<file path="src/rtl/seq_shift_if.sv">
// Handshake and data bundle between EX control and the multi-cycle shift unit.
interface seq_shift_if #(
  parameter int WIDTH   = 32,
  parameter int SHAMT_W = 5
);
  logic               start;
  logic [1:0]         op;
  logic [WIDTH-1:0]   din;
  logic [SHAMT_W-1:0] shamt;
  logic               busy;
  logic               done;
  logic [WIDTH-1:0]   dout;

  modport master (output start, op, din, shamt, input  busy, done, dout);
  modport slave  (input  start, op, din, shamt, output busy, done, dout);
endinterface

</file>
<file path="src/rtl/seq_shift_unit.sv">
// Bit-serial SLL/SRL/SRA unit: one bit position per clock, result and done
// pulse registered on the cycle the shift count runs out.
module seq_shift_unit #(
  parameter int WIDTH   = 32,
  parameter int SHAMT_W = 5
) (
  input  logic         clk,
  input  logic         rst,
  seq_shift_if.slave   bus
);

  // state   | meaning
  // S_IDLE  | waiting for start; done may be high for one cycle here
  // S_SHIFT | shifting one bit per clock until the counter reaches zero
  typedef enum logic {S_IDLE, S_SHIFT} state_t;

  localparam logic [1:0] OP_SLL = 2'b00;
  localparam logic [1:0] OP_SRA = 2'b11;

  state_t             state_q, state_d;
  logic [WIDTH-1:0]   work_q,  work_d;
  logic [SHAMT_W-1:0] cnt_q,   cnt_d;
  logic [1:0]         op_q,    op_d;
  logic [WIDTH-1:0]   dout_q,  dout_d;
  logic               done_q,  done_d;

  always_comb begin
    state_d = state_q;
    work_d  = work_q;
    cnt_d   = cnt_q;
    op_d    = op_q;
    dout_d  = dout_q;
    done_d  = 1'b0;
    case (state_q)
      S_IDLE: begin
        if (bus.start) begin
          work_d  = bus.din;
          cnt_d   = bus.shamt;
          op_d    = bus.op;
          state_d = S_SHIFT;
        end
      end
      S_SHIFT: begin
        if (cnt_q != '0) begin
          cnt_d = cnt_q - SHAMT_W'(1);
          case (op_q)
            OP_SLL:  work_d = {work_q[WIDTH-2:0], 1'b0};
            OP_SRA:  work_d = {work_q[WIDTH-1], work_q[WIDTH-1:1]};
            default: work_d = {1'b0, work_q[WIDTH-1:1]};  // op 01 and 10 both SRL
          endcase
        end else begin
          dout_d  = work_q;
          done_d  = 1'b1;
          state_d = S_IDLE;
        end
      end
      default: state_d = S_IDLE;
    endcase
  end

  always_ff @(posedge clk) begin
    if (rst) begin
      state_q <= S_IDLE;
      work_q  <= '0;
      cnt_q   <= '0;
      op_q    <= '0;
      dout_q  <= '0;
      done_q  <= 1'b0;
    end else begin
      state_q <= state_d;
      work_q  <= work_d;
      cnt_q   <= cnt_d;
      op_q    <= op_d;
      dout_q  <= dout_d;
      done_q  <= done_d;
    end
  end

  assign bus.busy = (state_q == S_SHIFT);
  assign bus.done = done_q;
  assign bus.dout = dout_q;

endmodule
</file>
<file path="src/flat_wrapper.sv">
// flat-port wrapper written by rule: the top's interface ports become plain ports
module seq_shift_unit_flat 
#(
  parameter int WIDTH   = 32,
  parameter int SHAMT_W = 5
)
  (clk, rst, bus_start, bus_op, bus_din, bus_shamt, bus_busy, bus_done, bus_dout);
  seq_shift_if #(.WIDTH(WIDTH), .SHAMT_W(SHAMT_W)) bus_i ();
  input  logic clk;
  input  logic rst;
  input wire logic [$bits(bus_i.start)-1:0] bus_start;
  input wire logic [$bits(bus_i.op)-1:0] bus_op;
  input wire logic [$bits(bus_i.din)-1:0] bus_din;
  input wire logic [$bits(bus_i.shamt)-1:0] bus_shamt;
  output wire logic [$bits(bus_i.busy)-1:0] bus_busy;
  output wire logic [$bits(bus_i.done)-1:0] bus_done;
  output wire logic [$bits(bus_i.dout)-1:0] bus_dout;
  assign bus_i.start = bus_start;
  assign bus_i.op = bus_op;
  assign bus_i.din = bus_din;
  assign bus_i.shamt = bus_shamt;
  assign bus_busy = bus_i.busy;
  assign bus_done = bus_i.done;
  assign bus_dout = bus_i.dout;
  seq_shift_unit #(.WIDTH(WIDTH), .SHAMT_W(SHAMT_W)) u_core (.clk(clk), .rst(rst), .bus(bus_i));
endmodule
</file>
<file path="config.mk">
export PLATFORM = ihp-sg13g2
export DESIGN_NAME = seq_shift_unit_flat
export DESIGN_NICKNAME = d
export VERILOG_FILES = /design/src/rtl/seq_shift_if.sv /design/src/rtl/seq_shift_unit.sv /design/src/flat_wrapper.sv
export SDC_FILE = /design/constraint.sdc
export NUM_CORES = 1
export LEC_CHECK = 0
export ABC_AREA = 1
export BUFFER_PORTS_ARGS = -buffer_cell sg13g2_buf_4
export CORE_MARGIN = 24
export CORE_UTILIZATION = 40
export DETAILED_ROUTE_END_ITERATION = 12
export SLEW_MARGIN = 40
export SYNTH_ARGS = -nofsm -noshare
export SYNTH_HDL_FRONTEND = slang
export SYNTH_SLANG_ARGS = --single-unit
</file>
<file path="constraint.sdc">
create_clock -name clk -period 1.9 [get_ports clk]
set_clock_uncertainty 0.2 [all_clocks]
set_input_delay 0.285 -clock clk [delete_from_list [all_inputs] [get_ports clk]]
set_output_delay 0.285 -clock clk [all_outputs]
set_load 0.02 [all_outputs]
</file>
# --- Yosys cells after proc, flatten, opt, wreduce, memory -nomap -nowiden ---
# Cells that the tools add are included.
totals:
  regBits: 73
  in_bits: 42
  wordCells: 32
  output_inout_bits: 34
op_classes:
  n_reduce_logical: 7
  n_mux: 11
  n_eq_ne: 4
  n_addsub: 1
  bitwise_logic: 2
ops:
  columns: ["cell", "count"]
  rows:
  - ["32-bit one-hot mux with 2 select lines", 2]
  - ["32-bit 2-to-1 mux", 2]
  - ["5-bit 2-to-1 mux", 2]
  - ["5-bit one-hot mux with 2 select lines", 1]
  - ["2-bit inequality test, second input constant", 3]
  - ["2-bit AND reduction", 3]
  - ["5-bit nonzero test", 1]
  - ["5-bit by 1-bit subtractor with 5-bit output, second input constant", 1]
  - ["1-bit 2-to-1 mux", 3]
  - ["3-bit AND reduction", 1]
  - ["2-bit == test, second input constant", 1]
  - ["2-bit zero test", 1]
  - ["1-bit inverter", 2]
  - ["1-bit one-hot mux with 2 select lines", 1]
  - ["2-bit OR reduction", 1]

# --- Logic depth before layout (Yosys ltp) ---
# Gate-level depths: netlist of the first run.
logic_depth:
  word_depth: 4
  mapped_depth: 9
  mapped_depth_nobuf: 7

# --- Least setup slack after synthesis of the first run ---
# OpenSTA, ideal clock, no wires.
synth_path:
  path_type: "reg2reg"
  start: "reg u_core.state_q (netlist: u_core.bus.busy)"
  end: "reg u_core.cnt_q[1]"
  setup_time_ns: 0.125
  arrival_ns: 0.927
  synth_period_minus_slack_ns: 1.252
  required_ns: 1.575
  n_path_buf: 2
  path_stages_with_launch: 9
  path_slack_ns: 0.648
  cell_sequence: "dfrbpq_1 > inv_8 > nor2_2 > nand3_1 > nand2_2 > buf_8 > buf_16 > nor2_1 > nor3_2"
synth_between:
  elab_chain_len: 3
  word_cells_on_any_way: 5
  classes_between: "2 x eq/ne; 1 x mux; 1 x bitwise; 1 x reduce/logical"
synth_rtl:
  columns: ["element", "line_no", "rtl"]
  rows:
  - ["start, declared", "seq_shift_unit.sv:20", "state_t state_q, state_d;"]
  - ["start signal, assigned", "seq_shift_unit.sv:70", "state_q <= state_d;"]
  - ["1-bit inverter (no source line)", null, null]
  - ["2-bit inequality test (no source line)", null, null]
  - ["2-bit AND reduction (no source line)", null, null]
  - ["end signal, assigned", "seq_shift_unit.sv:72", "cnt_q <= cnt_d;"]
  - ["end, declared", "seq_shift_unit.sv:22", "logic [SHAMT_W-1:0] cnt_q, cnt_d;"]
# Several ways; a longest one is shown, not always the timed one.
# A chain may end at the register's enable or synchronous reset.

# --- Worst setup path after layout of the first run ---
layout_path:
  start: "reg u_core.cnt_q[0]"
  end: "reg u_core.dout_q[18] (netlist: u_core.bus.dout[18])"
layout_between:
  elab_chain_len: 3
layout_rtl:
  columns: ["element", "line_no", "rtl"]
  rows:
  - ["5-bit nonzero test", "seq_shift_unit.sv:44", "if (cnt_q != '0) begin"]
  - ["1-bit inverter (no source line)", null, null]
  - ["2-bit AND reduction (no source line)", null, null]
  - ["end signal, assigned", "seq_shift_unit.sv:74", "dout_q <= dout_d;"]
  - ["end, declared", "seq_shift_unit.sv:24", "logic [WIDTH-1:0] dout_q, dout_d;"]
# Every way passes these cells.

==> impl.org, run 1 <==
** Outcome
- The flow ran to the end, but the final reports show violations.
- Failing checks :: fanout limit

** Route
- Detail Route Antenna Nets :: 0
- The routed design has 14.24 mm of wire.
- Router iterations before antenna repair :: 4
- Metal2 Routed Length :: 7.806 mm
- Dividing the detail-routed wire length by the instance count gives 21.19 um.
- Metal3 routed wirelength :: 6.282 mm
- The detailed router placed 3493 vias in this run.
- After detailed routing, the number of vias per cell comes to 5.198.
- Post-route DRC :: 0
- Iter 0 DRT Violations :: 154
- In the detailed route, the total length drawn on Metal4 is 152 um.

** Floorplan
- Starting Density :: 40.94%
- Chip width :: 179.5 um
- From bottom edge to top edge, the die measures 179.5 um.
- The die covers 32230 um^2.
- Core region area :: 16900 um^2
- Across the placement rows, the number of tap cells is 0.
- 76 I/O pins were placed.
- In this run the core area contains 34 standard-cell rows.

** Clock tree
- Setup Fix Bufs, Post-CTS :: 0
- Worst-path clk slew :: 30 ps
- The tree is rooted in a buf_4.
- In this run, post-CTS hold repair placed 30 buffers.
- CTS buffer count :: 17
- Post-CTS sizing :: 0
- TritonCTS built the clock tree.
- Sink Count :: 73
- CTS HTree Levels :: 4
- Skew-Pair Late Insertion Delay :: 330 ps
- Clock buffer depth :: 2

** Synthesis
- Ys flop type :: dfrbpq_1
- Sorting the synthesized cells by area gives the leading types as dfrbpq_1 52%, a21oi_1 13%, nand2_1 11%.
- For this run, the number of Yosys warnings is 1.
- Summing every instance area after synthesis gives 6920 um^2.
- Fraction of the yosys area taken by sequential cells :: 51.69%
- Synthesized area per cell :: 15.28 um^2
- Among all cell types in the netlist, the one instantiated most often is nand2_1.
- Synth top area share :: 51.69%
- Counting instances in the post-synthesis netlist gives the leading cell types as 106 x nand2_1, 98 x a21oi_1, 73 x dfrbpq_1.
- After synthesis, the netlist uses 22 different library cells.
- Synthesis handed over a netlist of 453 instances.
- The synthesized design spends more area on one cell type than any other, namely dfrbpq_1.
- Flip-flop and latch count after synthesis :: 73

** Flow run
- Max-cap violations in this run came to 0.

** Worst setup path
- Required time of the critical path :: 1910 ps
- Worst EP arrival :: 1660 ps
- Crit Path Class :: reg -> reg
- The worst setup path is captured at a flip-flop.
- Largest fanout of any net on the critical path :: 8
- STA classifies the critical path startpoint as a flip-flop.

** STA
- Setup violations remaining at the end of the flow were counted as 0.
- Setup repair after global routing left no endpoint under its margin.
- For this run, the top clock speed supported by timing is 0.6064 GHz.
- Number of hold violations in the final report :: 0
- Max_slew headroom :: 87.89%
- For the final routed database, the setup TNS stands at 0 ps.
- Fraction of the cycle the final worst path needs :: 86.79%
- Max-fanout violation count :: 1
- The max-slew violation total from the final report was 0.
- The routed design could run at a clock period as short as 1649 ps.
- Transition time of the tightest slew-check pin :: 303.8 ps

** GRT
- The number of antenna violations at the first check in global routing is 0.
- Total global routing track utilization :: 6.206%
- Leftover overflow at the end of global routing :: 0
- The first global-routing pass estimated 22.83 mm of wire.
- Via count of the first global-routing pass :: 3607
- Largest net degree at the start of global routing :: 17

** Power
- Combinational group share of total power :: 17.6%
- Flop pwr share :: 56.9%
- Of the total power, the share spent switching nets is 21.61%.
- Clock network power share :: 25.6%
- Worst IR drop on VDD :: 12.29 mV
- Switching Power :: 898.8 uW
- Leakage power figure :: 0.5288 uW
- Internal power :: 3259 uW
- Total power density per cell area :: 442.5 nW/um^2
- Total Power :: 4159 uW

** Layout
- The number of antenna diodes in the final layout is 0.
- Post-layout net count :: 709
- Share of final-layout standard cells stronger than drive strength 1 :: 16.07%
- Final standard cell count with taps included and fillers excluded :: 672
- Area growth syn-to-layout :: 35.82%
- Filler Cell Count :: 956

** Place
- The congestion estimate from routability-driven global placement came to 0.4916.
- Port-buffer cells :: 75
- Once placement completed, the tool counted placed cells totaling 617.
- Detailed placement ended at an HPWL of 11.22 mm.

** Hold path
- Worst Hold Class :: in -> reg
power groups by stage:
stage | Clock (uW) | Combinational (uW) | Sequential [uW]
floorplan | 0 | 442 | 2410
global placement | 0 | 676 | 2380
detailed placement | 0 | 689 | 2390
CTS | 1090 | 733 | 2370
global route | 1150 | 821 | 2380
finish | 1060 | 731 | 2360
registers in the layout (all words and copies together) (netlist names):
signal / flops
u_core.work_q: 32
u_core.bus.dout: 32
u_core.bus.busy: 1
u_core.bus.done: 1
u_core.op_q: 2
u_core.cnt_q: 5
per-stage QoR:
step / worst slack, ps / area (um^2) / utilization, % / hold slack (ps)
after floorplan: 648.0 / 7443 / - / 80.60
after global placement: 345.0 / 8462 / 50.06 / 104.1
after detailed placement: 263.8 / 8462 / 50.06 / 104.6
after CTS: 245.2 / 9382 / 55.51 / 5.757
after global routing: 64.70 / 9399 / 55.60 / 1.026
final: 251.0 / 9399 / 55.60 / 13.21
cells in the final DEF, fill, tap and decap left out:
cell / instances
dlygate4sd3_1: 31
a22oi_1: 31
nor3_2: 4
dfrbpq_1: 73
buf_8: 16
xor2_1: 1
buf_4: 76
inv_1: 46
nand3_1: 3
buf_1: 45
nor2b_1: 2
nor2_2: 3
nand2_1: 106
a21oi_1: 98
nor2_1: 15
inv_8: 2
nand4_1: 1
buf_2: 6
tiehi: 73
nand2_2: 1
o21ai_1: 38
nand2b_1: 1
final cells by class:
| type | instances | area (um^2) | area share [%] |
|---|---|---|---|
| clock buffers | 17 | 391.9 | 4.170 |
| clock inverters | 7 | 38.10 | 0.4054 |
| inverters | 41 | 248.6 | 2.645 |
| multi-input cells | 304 | 2638 | 28.07 |
| flip-flops and latches | 73 | 3576 | 38.05 |
| tie cells | 73 | 529.8 | 5.637 |
| repair buffers | 157 | 1976 | 21.02 |
logic make-up after synthesis:
kind of cell | Yosys count | share of synthesized area (%)
buf+inv | 75 | 10.10
compound gates | 167 | 22.69
simple gates | 136 | 15.21
xor+xnor | 1 | 0.2098
other cells | 1 | 0.1049
flops | 73 | 51.69
per-layer routing:
metal   part of all wire [%]  vias up  GRT usage (%)
Metal1                     -     1936              -
Metal2                    55     1519          15.83
Metal3                    44       38          9.638
Metal4                   1.1        0        0.07118
Metal5                     0        -              0
final timing paths:
path	end	depth (start not counted)	from	slack, ps
worst min register to register	u_core.bus.dout[0]$_SDFFE_PP0P_	2	u_core.work_q[0]$_SDFFE_PP0P_	110
worst max-delay path	u_core.bus.dout[18]$_SDFFE_PP0P_	7	u_core.cnt_q[0]$_SDFFE_PP0P_	250
worst max register to register	u_core.bus.dout[18]$_SDFFE_PP0P_	7	u_core.cnt_q[0]$_SDFFE_PP0P_	250
worst min-delay path	u_core.work_q[20]$_SDFFE_PP0P_	3	bus_din[20]	10
worst max-delay path, stage by stage (launching register included):
cell      delay [ps]
dfrbpq_1         230
nor3_2           180
nand2_1          120
nor2_1           240
buf_2            210
buf_1            180
o21ai_1           90
a21oi_1           80
No activity file was read; power rests on OpenSTA's default activity.
==> run 2: changes to the inputs <==
==> constraint.sdc (replaced) <==
create_clock -name clk -period 2.06 [get_ports clk]
set_clock_uncertainty 0.2 [all_clocks]
set_input_delay 0.309 -clock clk [delete_from_list [all_inputs] [get_ports clk]]
set_output_delay 0.309 -clock clk [all_outputs]
set_load 0.02 [all_outputs]
==> run 2 against run 1 <==
Against the previous run: die area unchanged; the run still ends with fanout limit unresolved; sequential share of layout area up 0.91 points; critical endpoint is now u_core.work_q[24]$_SDFFE_PP0P_; via count down 1.4%; clock power down 8%; clock-buffer cell count unchanged; flip-flop and latch count unchanged; highest routed layer unchanged; utilization down 1.3 points; critical path type unchanged.
==> impl.org, run 2 (synthesis results as in run 1) <==
** Outcome
- Result of the run :: finished with violations
- Failing checks :: fanout limit

** STA
- At the pin with the least slew margin, the transition time is 369.7 ps.
- Summed over all failing endpoints, the final setup total negative slack is 0 ps.
- Max_slew headroom :: 85.25%
- Setup repair after global routing left no endpoint under its margin.
- The hold violation total from the final report was 0.
- The final critical path takes up 77.78% of the cycle.
- Post-layout minimum cycle time :: 1602 ps
- Final setup violation count :: 0
- The max-fanout violation count was 1.
- Based on the critical path, the design can be clocked at up to 0.6241 GHz.
- Final Slew Violations :: 0

** Worst setup path
- STA classifies the critical path startpoint as a flip-flop.
- Largest fanout of any net on the critical path :: 8
- Crit Path Class :: reg -> reg
- STA classifies the critical path endpoint as a flip-flop.
- Data on the critical path is required at its endpoint by 2060 ps.
- Data arrives at the worst endpoint at 1610 ps.

** Clock tree
- Post-CTS repair changed the size of 0 cells.
- Worst-path clk slew :: 30 ps
- The clock passes through at most 2 buffers.
- Sink Count :: 73
- Buffers added to address setup during post-CTS repair amount to 0.
- CTS tree :: built
- The H-tree was split into 4 levels.
- Buffer type at the clock tree root :: buf_4
- Counting the buffers created by CTS gives 17.
- Clock latency on the worst-skew pair, taken at its later pin, is 330 ps.

** Route
- Router iterations before antenna repair :: 4
- Using the TritonRoute via totals, the vias-per-cell ratio works out to 5.217.
- Routed wirelength normalized by instance count :: 21.36 um
- Summed over all layers, the routed wires come to 14.10 mm.
- Vias after detailed routing :: 3443
- Iter 0 DRT Violations :: 201
- Detail Route Antenna Nets :: 0
- After detailed routing, the number of remaining DRC violations is 0.

** GRT
- For this run the aggregate overflow at the end of global routing stands at 0.
- The number of global-route vias before repair came to 3546.
- Wire length of the first global-routing pass :: 22.28 mm
- Total global routing track utilization :: 6.137%
- The number of antenna violations at the first check in global routing was 0.
- Largest net degree at the start of global routing :: 17

** Power
- Power spread over the standard cell area amounts to 415.4 nW/um^2.
- The design draws 3813 uW.
- Leakage power figure :: 0.5295 uW
- Worst IR drop on VDD :: 17.09 mV

** Floorplan
- From bottom edge to top edge, the die measures 179.5 um.
- Tap cells :: 0
- Measured along the x axis, the die boundary spans 179.5 um.
- Once the floorplan was initialized, standard cells occupied 40.94% of the core.
- The region available for standard cell placement spans 16900 um^2.
- The die covers 32230 um^2.
- I/O pin total :: 76
- Row generation in the floorplan step produced 34 rows.

** Layout
- Filler Cell Count :: 1005
- Area growth syn-to-layout :: 32.64%
- The finished layout holds 660 standard cells, fillers aside.
- Leading cell type in the layout, fill and taps excluded :: nand2_1
- The top cell types in the final layout, fill and taps aside, are 106 x nand2_1, 98 x a21oi_1, 76 x buf_4.
- Post-layout net count :: 697
- The number of antenna diodes in the final layout is 0.
- Share of final-layout standard cells stronger than drive strength 1 :: 15.91%

** Place
- Placer's final routability congestion estimate :: 0.4889
- Inst Count DP :: 619
- After legalization and detailed placement, the total HPWL measured 11.23 mm.
- Port-buffer cells :: 75

** Hold path
- The path class of the tightest hold or removal check is in -> reg.

** Flow run
- Number of maximum-capacitance violations :: 0
run 2: cell count changes in the layout (fill, tap and decap cells not counted), sizes merged:
cell | before | now
dlygate4sd3 | 31 | 17
buf | 143 | 145
run 2: what timing repair did:
| action | in CTS | in global routing |
|---|---|---|
| hold buffers | 14 | 3 |
| endpoints found under the setup margin | 0 | 0 |
| hold endpoints to repair | 18 | 3 |
run 2: final cells by class:
cell class / instances / area [um^2] / share of cell area (%)
Multi-Input combinational cell: 304 / 2638 / 28.74
Sequential cell: 73 / 3576 / 38.96
Clock buffer: 17 / 391.9 / 4.270
Inverter: 41 / 248.6 / 2.708
Timing Repair Buffer: 145 / 1756 / 19.13
Tie cell: 73 / 529.8 / 5.772
Clock inverter: 7 / 38.10 / 0.4151
run 2: report_power, final:
group / internal (uW) / switching, uW / total, uW
Combinational: 264 / 388 / 652
Sequential: 2130 / 48.1 / 2180
Clock: 595 / 384 / 979
run 2: through the flow:
step | worst slack, ps | cell area (um^2) | util [%] | hold slack, ps
2_1_floorplan | 808.0 | 7443 | - | 80.60
3_5_place_dp | 489.7 | 8471 | 50.12 | 106.2
5_1_grt | 309.7 | 9179 | 54.30 | 3.860
4_1_cts | 449.7 | 9130 | 54.01 | 0.5468
6_report | 457.7 | 9179 | 54.30 | 10.81
3_3_place_gp | 518.9 | 8471 | 50.12 | 106.1
run 2: routing by layer:
metal	up-vias	wire, um	track usage [%]
Metal4	0	182	0
Metal1	1915	-	-
Metal2	1485	7642	15.48
Metal3	43	6274	9.726
Metal5	-	0	0
run 2: worst max-delay path, stage by stage, from the launching register on:
cell	delay [ps]
dfrbpq_1	220
nor3_2	180
nand3_1	220
nand2_2	180
buf_2	130
buf_1	170
nand2_1	90
nand2_1	50
a21oi_1	40
run 2: worst paths after layout:
| kind | start | to | slack, ps | cells past startpoint |
|---|---|---|---|---|
| max | u_core.cnt_q[0]$_SDFFE_PP0P_ | u_core.work_q[24]$_SDFFE_PP0P_ | 460 | 8 |
| min | bus_din[17] | u_core.work_q[17]$_SDFFE_PP0P_ | 10 | 3 |
| min reg2reg | u_core.cnt_q[4]$_SDFFE_PP0P_ | u_core.cnt_q[4]$_SDFFE_PP0P_ | 110 | 2 |
| max reg2reg | u_core.cnt_q[0]$_SDFFE_PP0P_ | u_core.work_q[24]$_SDFFE_PP0P_ | 460 | 8 |
==> run 3: changes to the inputs <==
==> constraint.sdc (replaced) <==
create_clock -name clk -period 1.4 [get_ports clk]
set_clock_uncertainty 0.2 [all_clocks]
set_input_delay 0.21 -clock clk [delete_from_list [all_inputs] [get_ports clk]]
set_output_delay 0.21 -clock clk [all_outputs]
set_load 0.02 [all_outputs]
==> run 3 against run 2 <==
Against the previous run: via count increased by 3.6%; global-route usage rose by 0.25 points; routed wire length grew 3.0%; utilization increased by 3.8 points; cell count grew 4.7%; the flow still finishes with violations (fanout limit); sequential share of layout area decreased by 2.6 points; sequential power up 47%; worst setup slack worse by 360 ps; largest cell class unchanged; largest power group unchanged.
==> impl.org, run 3 (synthesis results as in run 1) <==
** Clock tree
- The number of clock buffers added by TritonCTS is 17.
- The tree built by TritonCTS fans out to 73 sinks.
- TritonCTS built the clock tree.
- Clock buffer depth :: 2
- After clock tree synthesis, the clock-pin slew on the worst setup and hold paths is 30 ps.
- Skew-Pair Late Insertion Delay :: 330 ps
- CTS HTree Levels :: 4
- Buffer type at the clock tree root :: buf_4

** Worst setup path
- Buffers & Inverters on Critical Path :: 3
- The number of cells on the worst reg-to-reg path is 8.
- Of all nets on the critical path, the largest fanout is 8.
- Critical Path, Cell by Cell :: inv_8 > nor2_2 > nand2_1 > nor2_2 > buf_4 > buf_2 > o21ai_1 > a21oi_1
- The worst setup path is launched from a flip-flop.
- Reg2Reg Capture Point :: u_core.bus.dout[18]$_SDFFE_PP0P_
- Data arrives at the worst endpoint at 1310 ps.
- Crit Path Class :: reg -> reg
- Worst path slowest cell :: dfrbpq_1
- The worst register-to-register path begins at u_core.bus.busy$_SDFF_PP0_.
- Element type at the critical path end :: flip-flop
- The largest single stage delay on the critical path is 240 ps.
- Required time of the critical path :: 1400 ps
- Broken down by cell family, the worst path's largest delay share belongs to buffers and inverters.
- Register-to-register setup slack :: 100 ps
- In this run the worst setup path begins at u_core.bus.busy$_SDFF_PP0_.
- Crit path top cell by count :: nor2_2

** Layout
- Leading cell types in the layout, fill and taps excluded :: 106 x nand2_1, 98 x a21oi_1, 79 x buf_4
- Area of all placed cells without fillers :: 9825 um^2
- For this run, the post-layout net count is 728.
- Antenna diodes :: 0
- Compared with the post-synthesis result, the final layout area differs by 41.98%.
- Cells fill 58.13% of the core in the end.
- The library cell used most frequently in the layout, excluding fill and tap cells, is nand2_1.
- Of the cells placed in the final design, the portion with a size suffix greater than 1 is 18.67%.

** STA
- The max-fanout violation count is 1.
- Transition time of the tightest slew-check pin :: 213.0 ps
- Minimum hold slack :: 20.11 ps
- Setup repair after global routing could not meet its margin everywhere.
- Fin Setup TNS :: 0 ps
- Timing would allow up to 0.7684 GHz.
- The max-slew violation total from the final report is 0.
- Fraction of the cycle the final worst path needs :: 92.96%
- Post-layout minimum cycle time :: 1301 ps
- Final setup violation count :: 0
- Max_slew headroom :: 91.51%
- The hold violation total from the final report came to 0.

** Outcome
- Result of the run :: finished with violations
- The final reports fail on fanout limit.

** GRT
- Number of antenna violations at the first check in global routing :: 0
- Wire length of the first global-routing pass :: 23.43 mm
- Largest net degree at the start of global routing :: 17
- The number of global-route vias before repair came to 3627.
- Global routing consumed, over all layers together, 6.389% of the routing resources.
- Leftover overflow at the end of global routing :: 0

** Route
- For this run, design rule violations remaining after detail routing come to 0.
- Dividing the detail-routed wire length by the instance count gives 21.01 um.
- Vias after detailed routing :: 3568
- The detail route stage leaves a number of antenna-violating nets equal to 0.
- DRT Wirelength :: 14.52 mm
- Using the TritonRoute via totals, the vias-per-cell ratio works out to 5.164.
- After detailed routing, the wire length on Metal2 is 7.859 mm.
- Metal3 routed wirelength :: 6.305 mm
- Iter 0 DRT Violations :: 211
- The first TritonRoute pass finished after 4 iterations.
- Detailed routing placed a total of 352 um of wire on Metal4.

** Floorplan
- After floorplanning, the core was divided into 34 placement rows.
- I/O pin total :: 76
- For this configuration, the core starts out at a cell density of 40.94%.
- Chip width :: 179.5 um
- The total area inside the core boundary comes to 16900 um^2.
- Die boundary height :: 179.5 um
- Tap cells :: 0
- The die covers 32230 um^2.

** Power
- Of the total power, registers draw 56.0%.
- In this run the static leakage power is 0.5181 uW.
- Total power for the finished layout comes to 5728 uW.
- Combinational group share of total power :: 18.7%
- Switching Power :: 1233 uW
- Internal power :: 4495 uW
- Total power density per cell area :: 583.0 nW/um^2
- Switch share :: 21.53%
- The worst-case IR drop observed on VDD is 11.78 mV.
- Clock network power share :: 25.3%

** Place
- In this run the cell area measured after placement is 8745 um^2.
- Routability-driven placement finished with a final weighted congestion of 0.4880.
- Input and output buffers added on the ports amount to 75.
- Total half-perimeter wirelength after legalization and detailed placement :: 11.40 mm

** Hold path
- Min-Delay Endpoint :: u_core.op_q[0]$_SDFFE_PP0P_
- Count of cells along the worst hold path :: 5
- Worst Hold Class :: in -> reg
- Hold path startpoint :: bus_start

** Flow run
- Across the run, the number of max-cap violations was 0.
-- run 3: cell count changes in the layout (fill, tap and decap cells not counted) --
cell / before / now
dlygate4sd3_1: 17 / 39
buf_2: 3 / 11
nor2_1: 15 / 14
buf_1: 50 / 37
inv_2: 0 / 1
nor2_2: 3 / 4
buf_8: 16 / 27
inv_1: 46 / 45
buf_4: 76 / 79
-- run 3: layout make-up --
type | count | area (um^2)
repair buffers | 176 | 2397
clock buffers | 17 | 391.9
fillers | 904 | 7078
multi-input cells | 304 | 2642
inverters | 41 | 250.4
tie cells | 73 | 529.8
flip-flops and latches | 73 | 3576
clock inverters | 7 | 38.10
-- run 3: layer usage --
| metal | vias to the layer above | global-route usage [%] | share of wire (%) |
|---|---|---|---|
| Metal1 | 1979 | - | - |
| Metal2 | 1514 | 16.22 | 54 |
| Metal3 | 75 | 10.04 | 43 |
| Metal4 | 0 | 0 | 2.4 |
| Metal5 | - | 0 | 0 |
-- run 3: power groups by stage --
stage | combinational [uW] | sequential [uW] | clock, uW
detailed placement | 1000 | 3240 | 0
floorplan | 599 | 3270 | 0
global placement | 979 | 3230 | 0
finish | 1070 | 3210 | 1450
global route | 1200 | 3220 | 1580
CTS | 1080 | 3210 | 1490
-- run 3: worst max-delay path by stage --
stage / cells past startpoint / endpoint / slack (ps)
6_report: 8 / u_core.bus.dout[18]$_SDFFE_PP0P_ / 100
4_1_cts: 7 / u_core.bus.dout[18]$_SDFFE_PP0P_ / 20
3_3_place_gp: 7 / u_core.work_q[14]$_SDFFE_PP0P_ / 110
2_1_floorplan: 8 / u_core.cnt_q[1]$_SDFFE_PP0P_ / 150
3_5_place_dp: 7 / u_core.bus.dout[18]$_SDFFE_PP0P_ / 40
5_1_grt: 7 / u_core.bus.dout[26]$_SDFFE_PP0P_ / -2
-- run 3: worst reg2reg max path, stage by stage, from the launching register on --
cell and delay, ps:
dfrbpq_1 240, inv_8 40, nor2_2 70, nand2_1 90
nor2_2 100, buf_4 150, buf_2 130, o21ai_1 80
a21oi_1 80
-- run 3: timing repair --
item	4_1_cts	5_1_grt
hold endpoints to repair	40	0
hold buffers	39	0
setup buffers	0	0
endpoints found under the setup margin	0	36
resized for setup	0	6
-- run 3: per-stage QoR --
step,setup slack [ps],std cells
after floorplan,148.0,525
final,98.51,691
after detailed placement,36.79,628
after global placement,108.2,627
after global routing,-2.456,691
after CTS,16.24,691
